$ cat config.mk
export PLATFORM = asap7
export DESIGN_NAME = rst_sequencer
export DESIGN_NICKNAME = d
export VERILOG_FILES = /design/src/rtl/rst_sequencer.sv
export SDC_FILE = /design/constraint.sdc
export NUM_CORES = 1
export LEC_CHECK = 0
export ABC_CLOCK_PERIOD_IN_PS = 439
export BUFFER_PORTS_ARGS = -buffer_cell BUFx4_ASAP7_75t_R
export CORE_MARGIN = 1
export CORE_UTILIZATION = 55
export CORNER = TC
export CTS_CLUSTER_SIZE = 20
export DETAILED_ROUTE_END_ITERATION = 8
export PLACE_DENSITY = 0.77
export SLEW_MARGIN = 20
export SYNTH_ARGS = -nofsm -noshare
export SYNTH_HDL_FRONTEND = slang
export SYNTH_SLANG_ARGS = --single-unit
$ cat constraint.sdc
# times in ps, capacitances in fF
create_clock -name clk_i -period 439 [get_ports clk_i]
set_clock_uncertainty 15 [all_clocks]
set_input_delay 0 -clock clk_i [delete_from_list [all_inputs] [get_ports clk_i]]
set_output_delay 0 -clock clk_i [all_outputs]
set_load 0.5 [all_outputs]
$ cat src/rtl/rst_sequencer.sv
// Board-level reset sequencer: synchronizes clock lock and reset button, debounces
// the button, and holds the SoC in reset until the clock is stable.
module rst_sequencer #(
    parameter int SYNC_STAGES     = 2,
    parameter int DEBOUNCE_CYCLES = 100000,
    parameter int HOLD_CYCLES     = 16
) (
    input  logic       clk_i,
    input  logic       reset_ni,
    input  logic       locked_i,
    input  logic       btn_ni,
    output logic       soc_reset_no,
    output logic [1:0] reset_cause_o,
    output logic [7:0] reset_count_o
);

    localparam int HOLD_W = $clog2(HOLD_CYCLES) + 1;
    localparam int DEB_W  = $clog2(DEBOUNCE_CYCLES) + 1;

    localparam logic [HOLD_W-1:0] HOLD_LAST = HOLD_W'(HOLD_CYCLES - 1);
    // The RUN cycle that first sees the button low is low cycle 1, so DEBOUNCE
    // only has to count the remaining DEBOUNCE_CYCLES-1 of them.
    localparam logic [DEB_W-1:0]  DEB_LAST  = DEB_W'(DEBOUNCE_CYCLES - 2);

    localparam logic [1:0] CAUSE_POR  = 2'b01;
    localparam logic [1:0] CAUSE_LOCK = 2'b10;
    localparam logic [1:0] CAUSE_BTN  = 2'b11;

    typedef enum logic [2:0] {
        WAIT_LOCK = 3'd0,
        HOLD      = 3'd1,
        RUN       = 3'd2,
        DEBOUNCE  = 3'd3,
        WAIT_REL  = 3'd4
    } state_t;

    state_t              state_r;
    logic [HOLD_W-1:0]   hold_cnt_r;
    logic [DEB_W-1:0]    deb_cnt_r;
    logic [1:0]          cause_r;
    logic [7:0]          count_r;
    logic                soc_reset_r;
    logic [SYNC_STAGES-1:0] lock_sync_r;
    logic [SYNC_STAGES-1:0] btn_sync_r;
    logic                lock_s;
    logic                btn_s;
    logic                lock_lost_s;

    function automatic logic [7:0] sat_inc(input logic [7:0] v);
        return (v == 8'hFF) ? v : v + 8'd1;
    endfunction

    // Metastability synchronizers; reset values represent "not locked, button released".
    always_ff @(posedge clk_i) begin
        if (!reset_ni) begin
            lock_sync_r <= '0;
            btn_sync_r  <= '1;
        end else begin
            lock_sync_r <= {lock_sync_r[SYNC_STAGES-2:0], locked_i};
            btn_sync_r  <= {btn_sync_r[SYNC_STAGES-2:0], btn_ni};
        end
    end

    assign lock_s      = lock_sync_r[SYNC_STAGES-1];
    assign btn_s       = btn_sync_r[SYNC_STAGES-1];
    assign lock_lost_s = !lock_s && (state_r inside {HOLD, RUN, DEBOUNCE, WAIT_REL});

    // Sequencer FSM with its counters, cause/count bookkeeping and registered reset output.
    always_ff @(posedge clk_i) begin
        if (!reset_ni) begin
            state_r     <= WAIT_LOCK;
            hold_cnt_r  <= '0;
            deb_cnt_r   <= '0;
            cause_r     <= CAUSE_POR;
            count_r     <= 8'd0;
            soc_reset_r <= 1'b0;
        end else begin
            soc_reset_r <= (state_r == RUN) || (state_r == DEBOUNCE);
            if (lock_lost_s) begin
                // Lock loss outranks any button event in the same cycle.
                state_r    <= WAIT_LOCK;
                cause_r    <= CAUSE_LOCK;
                count_r    <= sat_inc(count_r);
                hold_cnt_r <= '0;
                deb_cnt_r  <= '0;
            end else begin
                case (state_r)
                    WAIT_LOCK: begin
                        if (lock_s) begin
                            state_r    <= HOLD;
                            hold_cnt_r <= '0;
                        end else begin
                            state_r <= WAIT_LOCK;
                        end
                    end
                    HOLD: begin
                        if (hold_cnt_r == HOLD_LAST) begin
                            state_r <= RUN;
                        end else begin
                            hold_cnt_r <= hold_cnt_r + HOLD_W'(1);
                        end
                    end
                    RUN: begin
                        if (!btn_s) begin
                            state_r   <= DEBOUNCE;
                            deb_cnt_r <= '0;
                        end else begin
                            state_r <= RUN;
                        end
                    end
                    DEBOUNCE: begin
                        if (btn_s) begin
                            state_r <= RUN;
                        end else if (deb_cnt_r == DEB_LAST) begin
                            state_r <= WAIT_REL;
                            cause_r <= CAUSE_BTN;
                            count_r <= sat_inc(count_r);
                        end else begin
                            deb_cnt_r <= deb_cnt_r + DEB_W'(1);
                        end
                    end
                    WAIT_REL: begin
                        if (btn_s) begin
                            state_r    <= HOLD;
                            hold_cnt_r <= '0;
                        end else begin
                            state_r <= WAIT_REL;
                        end
                    end
                    default: begin
                        state_r    <= WAIT_LOCK;
                        hold_cnt_r <= '0;
                        deb_cnt_r  <= '0;
                    end
                endcase
            end
        end
    end

    assign soc_reset_no  = soc_reset_r;
    assign reset_cause_o = cause_r;
    assign reset_count_o = count_r;

endmodule
==> flow_summary.yaml, run 1 <==
outcome:
  status: "completed"
layout:
  final_common_cell: "DFFHQNx1"
  fin_cells: 293
  nFillCells: 262
  n_antenna_cell: 0
  area_growth_pct: 13.88
  final_cell_mix: "DFFHQNx1, INVx1, AND3x1, OA21x2, BUFx2"
  final_net_count: 244
  final_core_util_pct: 63.83
  multi_input_area_sq_um: 14.39
  seqCellArea_sq_um: 11.96
  drive_above_1_share_pct: 33.61
power:
  seqPwrFrac_pct: 62.4
  p_int_uw: 136.6
  power_density_nw_per_um2: 5682
  p_leak_nw: 30.20
  ir_worst_vdd_v: 0.001397
  comb_power_share_pct: 7.1
  swShare_pct: 24.12
  pwr-share-clk_pct: 30.5
  switching_power_uw: 43.44
synthesis:
  yosysUniqueCellTypes: 23
  syn_nets: 219
  netlist_instances: 215
  seq_area_frac_synth_pct: 42.95
  ys_warn_count: 1
  ys_seq_elements: 41
  syn_area_per_cell_sq_um: 0.1295
  synth_area_sq_um: 27.83
timing:
  grt_setup_unrepaired: "false"
  slew_headroom_pct: 74.19
  max_freq_mhz: 2704
  worst_pin_slew_ps: 82.60
  min_period_over_period_pct: 84.23
  finalWorstPathRequiredPeriod_ps: 369.8
  finalSetupTns_ps: 0
  drv_slew: 0
  setup_viol: 0
  hold_violations: 0
floorplanning:
  initial_core_util_pct: 56.05
  die_x_um: 9.113
  die_h_um: 9.113
  num_rows: 26
  ios: 15
  coreArea_sq_um: 49.66
  die_area_sq_um: 83.05
cts:
  cts_buffer_depth: 2
  cts.sinks: 41
  tritoncts: "done"
  clock_latency_ps: 54
  cts_made_buffers: 5
  post-cts-setup-buffer-count: 0
  cts-htree-levels: 2
  clock-root-buffer: "BUFx2"
  path_clk_slew_ps: 39
routing:
  drc: 0
  drtPass1Iterations: 3
  vias_per_cell: 6.410
  wirelength_um: 424
  dr.first_iter.drc_count: 39
  ant_nets: 0
  wl_m2_um: 184
  wl_per_cell_um: 1.447
  wl_m4_um: 26
  vias: 1878
  m3WireLength_um: 201
worst_setup_path:
  cp_max_fo: 7
  max_stage_delay_ps: 80
  start_kind: "register"
  end_kind: "register"
  worst_path_most_repeated_cell: "OR4x1"
  worstPathCellList: "OR4x1 -> OR4x1 -> OR4x1 -> OR4x1 -> XOR2x2 -> AND2x4"
  arrival_ps: 399
  critPathSlowestCell: "DFFHQNx1"
  required_ps: 468
  crit_type: "reg2reg"
global_routing:
  grt_max_degree: 17
  grt_pass1_wl_um: 717
  grt_pass1_vias: 1748
  grt_remaining_overflow: 0
  grt_use_total_pct: 6.792
job:
  max_cap_violations: 0
placed_design:
  place_congestion: 0.5199
  dpl.hpwl_um: 292.6
  io_buffers: 14
  dpl.cell_count: 275
min_path:
  min_path_type: "in2reg"
-- metrics by stage --
stage,setup slack (ps),total power [mW],instance area (sq um),hold WS (ps)
floorplan,91.67,0.1267,27.83,-8.954
global placement,80.75,0.1287,30.34,11.80
detailed placement,77.59,0.1287,30.34,12.38
CTS,71.22,0.1808,31.70,1.500
global route,61.78,0.1840,31.70,0.6991
finish,69.22,0.1801,31.70,3.754
-- final timing paths --
path,startpoint,endpoint,slack [ps],cells after the start
setup / recovery,deb_cnt_r[0]$_SDFFE_PP0P_,deb_cnt_r[17]$_SDFFE_PP0P_,69,6
hold / removal,locked_i,lock_sync_r[0]$_SDFF_PN0_,4,5
setup reg to reg,deb_cnt_r[0]$_SDFFE_PP0P_,deb_cnt_r[17]$_SDFFE_PP0P_,69,6
hold reg to reg,btn_sync_r[0]$_SDFF_PN1_,btn_sync_r[1]$_SDFF_PN1_,29,1
-- cell usage after synthesis, drive strengths merged --
library cell,number,area (sq um)
BUF,6,0.4374
OR5,1,0.1166
OR3,15,1.312
OR4,6,0.6124
OR2,10,0.8748
AND3,23,2.012
OA211,9,1.050
NOR2,7,0.6124
AOI21,4,0.4666
INV,24,1.050
NAND2,14,1.225
AND4,5,0.5103
XNOR2,4,0.6415
XOR2,2,0.3208
OA21,16,1.633
DFFHQN,41,11.96
AO22,1,0.1312
AO21,8,0.6998
NOR3,3,0.4811
OAI21,7,0.8165
AND2,8,0.7582
AND5,1,0.1166
-- critical path, delay by kind of cell, from the launching register on --
kind	cells	cell delay [ps]
xor gates and xnor gates	1	37
DFF	1	80
and+or+nand+nor	5	226
-- sequential cells by signal (all words and copies together) (netlist names) --
register	flops
soc_reset_no	1
reset_cause_o	2
state_r	3
reset_count_o	8
btn_sync_r	2
lock_sync_r	2
hold_cnt_r	5
deb_cnt_r	18
-- layout make-up --
cell class	count	share of cell area [%]
multi-input combinational	144	45.40
sequential	41	37.72
timing repair buffer	24	6.808
tap	52	4.784
inverter	24	3.312
clock buffer	7	1.748
clock inverter	1	0.2300
-- metal layers --
| metal | share of wire (%) | track usage, % |
|---|---|---|
| M7 | 0 | 0 |
| M6 | 0 | 0 |
| M5 | 2.6 | 1.933 |
| M4 | 6.1 | 2.672 |
| M3 | 47 | 13.21 |
| M2 | 43 | 15.24 |
-- power groups by stage --
stage,Clock (mW),Sequential (mW),Combinational [mW]
5_1_grt,0.0582,0.112,0.0134
6_report,0.0550,0.112,0.0128
3_3_place_gp,0,0.117,0.0112
2_1_floorplan,0,0.117,0.00943
4_1_cts,0.0556,0.112,0.0128
3_5_place_dp,0,0.117,0.0113
-- cells by family after synthesis --
group                  count (synthesis)  synth area share (%)
flip-flops                            41                 42.95
AND/OR/NAND/NOR                       93                 31.01
XOR/XNOR                               6                 3.457
AO/OA/AOI/OAI                         45                 17.23
buffers and inverters                 30                 5.343
-- repair_timing --
item,4_1_cts,5_1_grt
gates resized for setup,0,0
hold buffers,10,0
hold endpoints to repair,15,0
(Power assumes the default switching activity.)
==> run 2, diff against run 1 <==
--- a/config.mk
+++ b/config.mk
@@ -5,14 +5,14 @@
 export SDC_FILE = /design/constraint.sdc
 export NUM_CORES = 1
 export LEC_CHECK = 0
-export ABC_CLOCK_PERIOD_IN_PS = 439
+export ABC_CLOCK_PERIOD_IN_PS = 310
 export BUFFER_PORTS_ARGS = -buffer_cell BUFx4_ASAP7_75t_R
 export CORE_MARGIN = 1
-export CORE_UTILIZATION = 55
+export CORE_UTILIZATION = 54
 export CORNER = TC
 export CTS_CLUSTER_SIZE = 20
 export DETAILED_ROUTE_END_ITERATION = 8
-export PLACE_DENSITY = 0.77
+export PLACE_DENSITY = 0.78
 export SLEW_MARGIN = 20
 export SYNTH_ARGS = -nofsm -noshare
 export SYNTH_HDL_FRONTEND = slang
==> constraint.sdc (replaced) <==
# times in ps, capacitances in fF
create_clock -name clk_i -period 310 [get_ports clk_i]
set_clock_uncertainty 15 [all_clocks]
set_input_delay 0 -clock clk_i [delete_from_list [all_inputs] [get_ports clk_i]]
set_output_delay 0 -clock clk_i [all_outputs]
set_load 0.5 [all_outputs]
==> flow_summary.yaml, run 2 (synthesis gave the netlist of run 1 again) <==
routing:
  vias_per_cell: 6.346
  wl_per_cell_um: 1.439
  m3WireLength_um: 230
  wl_m4_um: 37
  ant_nets: 0
  vias: 2037
  wirelength_um: 462
  dr.first_iter.drc_count: 23
  drtPass1Iterations: 2
  drc: 0
  wl_m2_um: 188
timing:
  hold_violations: 0
  grt_setup_unrepaired: "true"
  worst_pin_slew_ps: 84.14
  finalWorstSetupSlack_ps: -6.186
  drv_slew: 0
  finalWorstPathRequiredPeriod_ps: 316.2
  min_period_over_period_pct: 102.0
  setup_viol: 2
  max_freq_mhz: 3163
  slew_headroom_pct: 73.71
worst_setup_path:
  cp_top_family: "simple AND/OR/NAND/NOR gates"
  cp_max_fo: 4
  crit_type: "reg2reg"
  arrival_ps: 345
  critPathSlowestCell: "DFFHQNx1"
  crit_cells: 7
  cp_num_buf_inv: 1
  worstPathCellList: "OR4x1 -> OR4x1 -> OR4x1 -> BUFx3 -> OR3x1 -> NAND2x1 -> AND3x1"
  worst_path_most_repeated_cell: "OR4x1"
  worst-r2r-cell-count: 7
  start_kind: "register"
  required_ps: 339
  max_stage_delay_ps: 62
  end_kind: "register"
global_routing:
  grt_pass1_vias: 1904
  grt_use_total_pct: 6.852
  grt_pass1_wl_um: 774
  grt_max_degree: 17
  grt_remaining_overflow: 0
floorplanning:
  die_x_um: 9.179
  die_h_um: 9.179
  coreArea_sq_um: 50.04
  initial_core_util_pct: 55.62
  num_rows: 26
  die_area_sq_um: 84.25
  ios: 15
cts:
  clock-root-buffer: "BUFx2"
  clock_latency_ps: 56
  cts-htree-levels: 2
  cts_made_buffers: 5
  cts.sinks: 41
  tritoncts: "done"
  path_clk_slew_ps: 43
  cts_buffer_depth: 2
placed_design:
  io_buffers: 14
  dpl.cell_count: 296
  place_ws_ps: -9.690
  dpl.hpwl_um: 319
  place_congestion: 0.5330
layout:
  final_common_cell: "DFFHQNx1"
  nFillCells: 231
  final_net_count: 272
  final_cell_mix: "DFFHQNx1, BUFx3, INVx1, AND3x1, BUFx2"
  area_growth_pct: 24.94
  drive_above_1_share_pct: 42.01
  largest-register: "deb_cnt_r"
  seqCellArea_sq_um: 11.96
  fin_cells: 321
  largest_reg_flops: 18
  n_antenna_cell: 0
  multi_input_area_sq_um: 14.70
power:
  power_density_nw_per_um2: 8259
  p_leak_nw: 36.30
  ir_worst_vdd_v: 0.002539
job:
  max_cap_violations: 0
outcome:
  status: "complete, but fails checks"
  violations: "negative setup slack"
min_path:
  hold-path-cell-count: 6
  min_path_type: "in2reg"
run 2: cell count changes in the layout (fill, tap and decap cells not counted), sizes merged:
cell	previous run	this run
BUF	31	58
INV	25	26
run 2: worst register-to-register path, delay by kind of cell, from the launching register on:
kind / cells / stage delay (ps)
buffers and inverters: 1 / 24
and+or+nand+nor: 6 / 205
DFF: 1 / 62
run 2: final cells by class:
type	count	share of cell area (%)
clock buffer	6	2.306
multi-input combinational	144	42.26
inverter	24	3.061
clock inverter	2	0.5031
sequential	41	34.38
tap	52	4.361
timing repair buffer	52	13.12
run 2: metal layers:
metal  vias up  share of wire [%]  global-route usage, %
M3          90                 50                  13.65
M4          12                8.0                  2.443
M1         844                  -                      -
M6           0                  0                      0
M2        1091                 41                  15.50
M7           -                  0                      0
M5           0                1.3                  1.502
run 2: metrics by stage:
| step | util, % | setup TNS [ps] | hold slack, ps | power (mW) | instance area, sq um |
|---|---|---|---|---|---|
| 3_5_place_dp | 64.34 | -19.10 | 12.29 | 0.1841 | 32.19 |
| 4_1_cts | 68.88 | -12.06 | 12.86 | 0.2875 | 34.47 |
| 2_1_floorplan | - | -57.16 | -8.954 | 0.1794 | 27.85 |
| 5_1_grt | 69.49 | -34.19 | 13.10 | 0.2934 | 34.77 |
| 3_3_place_gp | 64.34 | -11.31 | 12.20 | 0.1840 | 32.19 |
| 6_report | 69.49 | -10.71 | 15.86 | 0.2872 | 34.77 |
run 2: worst paths after layout:
path / startpoint / to / slack [ps]
worst max-delay path: deb_cnt_r[3]$_SDFFE_PP0P_ / deb_cnt_r[16]$_SDFFE_PP0P_ / -6
worst min-delay path: locked_i / lock_sync_r[0]$_SDFF_PN0_ / 16
worst max register to register: deb_cnt_r[3]$_SDFFE_PP0P_ / deb_cnt_r[16]$_SDFFE_PP0P_ / -6
worst min register to register: lock_sync_r[0]$_SDFF_PN0_ / lock_sync_r[1]$_SDFF_PN0_ / 30
run 2: where the power goes:
part / switching [mW] / internal (mW)
sequential: 0.00129 / 0.157
combinational: 0.00997 / 0.0116
clock: 0.0552 / 0.0519
run 2: timing repair:
action	CTS	global route
setup endpoints to repair	5	6
setup buffers	2	2
resized for setup	1	3
pin swaps	8	5
hold buffers	13	0
endpoints found under the hold margin	15	0
==> run 3, diff against run 2 <==
==> config.mk (replaced) <==
export PLATFORM = asap7
export DESIGN_NAME = rst_sequencer
export DESIGN_NICKNAME = d
export VERILOG_FILES = /design/src/rtl/rst_sequencer.sv
export SDC_FILE = /design/constraint.sdc
export NUM_CORES = 1
export LEC_CHECK = 0
export ABC_CLOCK_PERIOD_IN_PS = 370
export BUFFER_PORTS_ARGS = -buffer_cell BUFx4_ASAP7_75t_R
export CORE_UTILIZATION = 55
export CORNER = TC
export CTS_CLUSTER_SIZE = 20
export DETAILED_ROUTE_END_ITERATION = 8
export PLACE_DENSITY = 0.77
export SLEW_MARGIN = 20
export SYNTH_ARGS = -nofsm -noshare
export SYNTH_HDL_FRONTEND = slang
export SYNTH_SLANG_ARGS = --single-unit
==> constraint.sdc (replaced) <==
# times in ps, capacitances in fF
create_clock -name clk_i -period 370 [get_ports clk_i]
set_clock_uncertainty 15 [all_clocks]
set_input_delay 0 -clock clk_i [delete_from_list [all_inputs] [get_ports clk_i]]
set_output_delay 0 -clock clk_i [all_outputs]
set_load 0.5 [all_outputs]
==> flow_summary.yaml, run 3 (synthesis gave the netlist of run 1 again) <==
global_routing:
  grt_use_total_pct: 7.134
  grt_pass1_vias: 1819
  grt_pass1_wl_um: 738
  grt_max_degree: 17
  grt_remaining_overflow: 0
layout:
  final_cell_mix: "DFFHQNx1, INVx1, AND3x1, OA21x2, BUFx2"
  largest_reg_flops: 18
  n_antenna_cell: 0
  drive_above_1_share_pct: 34.96
  area_growth_pct: 16.03
  nFillCells: 257
  final_net_count: 249
  largest-register: "deb_cnt_r"
  final_common_cell: "DFFHQNx1"
cts:
  cts_made_buffers: 5
  tritoncts: "done"
  cts-htree-levels: 2
  cts.sinks: 41
  post-cts-setup-buffer-count: 0
  cts_hold_buf: 11
  path_clk_slew_ps: 37
  clock-root-buffer: "BUFx2"
  cts_buffer_depth: 2
  clock_latency_ps: 54
  cts_resized: 0
routing:
  drc: 0
  wl_per_cell_um: 1.433
  m3WireLength_um: 197
  wl_m2_um: 178
  drtPass1Iterations: 4
  vias_per_cell: 6.299
  dr.first_iter.drc_count: 23
  wirelength_um: 427
  ant_nets: 0
  vias: 1877
  wl_m4_um: 37
worst_setup_path:
  worstPathCellList: "OR4x1 -> OR4x1 -> OR4x1 -> OR4x1 -> XOR2x2 -> AND2x4"
  cp_max_fo: 5
  max_stage_delay_ps: 71
  crit_type: "reg2reg"
  end_kind: "register"
  arrival_ps: 378
  critPathSlowestCell: "DFFHQNx1"
  cp_num_buf_inv: 0
  start_kind: "register"
  cp_top_family: "simple AND/OR/NAND/NOR gates"
  required_ps: 402
  worst_path_most_repeated_cell: "OR4x1"
power:
  power_density_nw_per_um2: 7002
  pwr-share-clk_pct: 34.1
  p_int_uw: 174.9
  switching_power_uw: 51.23
  p_leak_nw: 31.29
  ir_worst_vdd_v: 0.001756
  comb_power_share_pct: 6.9
  total_power_uw: 226.1
  seqPwrFrac_pct: 59.0
  swShare_pct: 22.65
timing:
  setup_viol: 0
  worst_pin_slew_ps: 82.22
  slew_headroom_pct: 74.31
  max_freq_mhz: 2892
  finalWorstPathRequiredPeriod_ps: 345.8
  grt_setup_unrepaired: "false"
  hold_violations: 0
  min_period_over_period_pct: 93.46
  drv_slew: 0
  finalSetupTns_ps: 0
floorplanning:
  die_x_um: 9.113
  die_area_sq_um: 83.05
  initial_core_util_pct: 56.05
  coreArea_sq_um: 49.66
  die_h_um: 9.113
  ios: 15
  num_rows: 26
placed_design:
  io_buffers: 14
  dpl.hpwl_um: 298.6
  place_congestion: 0.5207
outcome:
  status: "completed"
job:
  max_cap_violations: 0
min_path:
  min_path_type: "in2reg"
[run 3: area by class of cell]
cell class / instances / area, sq um / area share, %
clock buffer: 8 / 0.8019 / 2.483
inverter: 24 / 1.050 / 3.251
multi-input combinational: 144 / 14.39 / 44.56
sequential: 41 / 11.96 / 37.02
tap: 52 / 1.516 / 4.695
timing repair buffer: 29 / 2.581 / 7.991
[run 3: final timing paths]
| check | startpoint | endpoint | slack [ps] | depth (start not counted) |
|---|---|---|---|---|
| worst min register to register | lock_sync_r[0]$_SDFF_PN0_ | lock_sync_r[1]$_SDFF_PN0_ | 33 | 1 |
| worst min-delay path | reset_ni | reset_cause_o[0]$_SDFFE_PN1P_ | 3 | 5 |
| worst max-delay path | deb_cnt_r[2]$_SDFFE_PP0P_ | deb_cnt_r[17]$_SDFFE_PP0P_ | 24 | 6 |
| worst max register to register | deb_cnt_r[2]$_SDFFE_PP0P_ | deb_cnt_r[17]$_SDFFE_PP0P_ | 24 | 6 |
[run 3: worst reg2reg max path: stages (launching register included)]
cell and delay [ps]:
DFFHQNx1 71, OR4x1 52, OR4x1 44, OR4x1 53, OR4x1 48, XOR2x2 37
AND2x4 18
[run 3: per-layer routing]
layer | share of wire, % | track usage [%]
M2 | 42 | 15.87
M3 | 46 | 13.57
M4 | 8.7 | 2.878
M5 | 3.0 | 2.524
M6 | 0 | 0
M7 | 0 | 0
[run 3: per-stage QoR]
stage | utilization, % | cells | instance area, sq um | hold slack (ps) | setup WS (ps)
global placement | 61.80 | 279 | 30.69 | 12.42 | 30.95
finish | 65.03 | 298 | 32.29 | 3.047 | 24.18
detailed placement | 61.80 | 279 | 30.69 | 12.38 | 25.23
floorplan | - | 215 | 27.83 | -8.954 | 22.67
CTS | 65.03 | 298 | 32.29 | 1.016 | 24.59
global route | 65.03 | 298 | 32.29 | 0.8709 | 17.27
[run 3: power by group through the flow]
stage               combinational, mW  clock (mW)  sequential [mW]
finish                         0.0157      0.0772            0.133
global route                   0.0164      0.0814            0.133
floorplan                      0.0112           0            0.139
detailed placement             0.0137           0            0.139
CTS                            0.0157      0.0783            0.133
global placement               0.0137           0            0.139
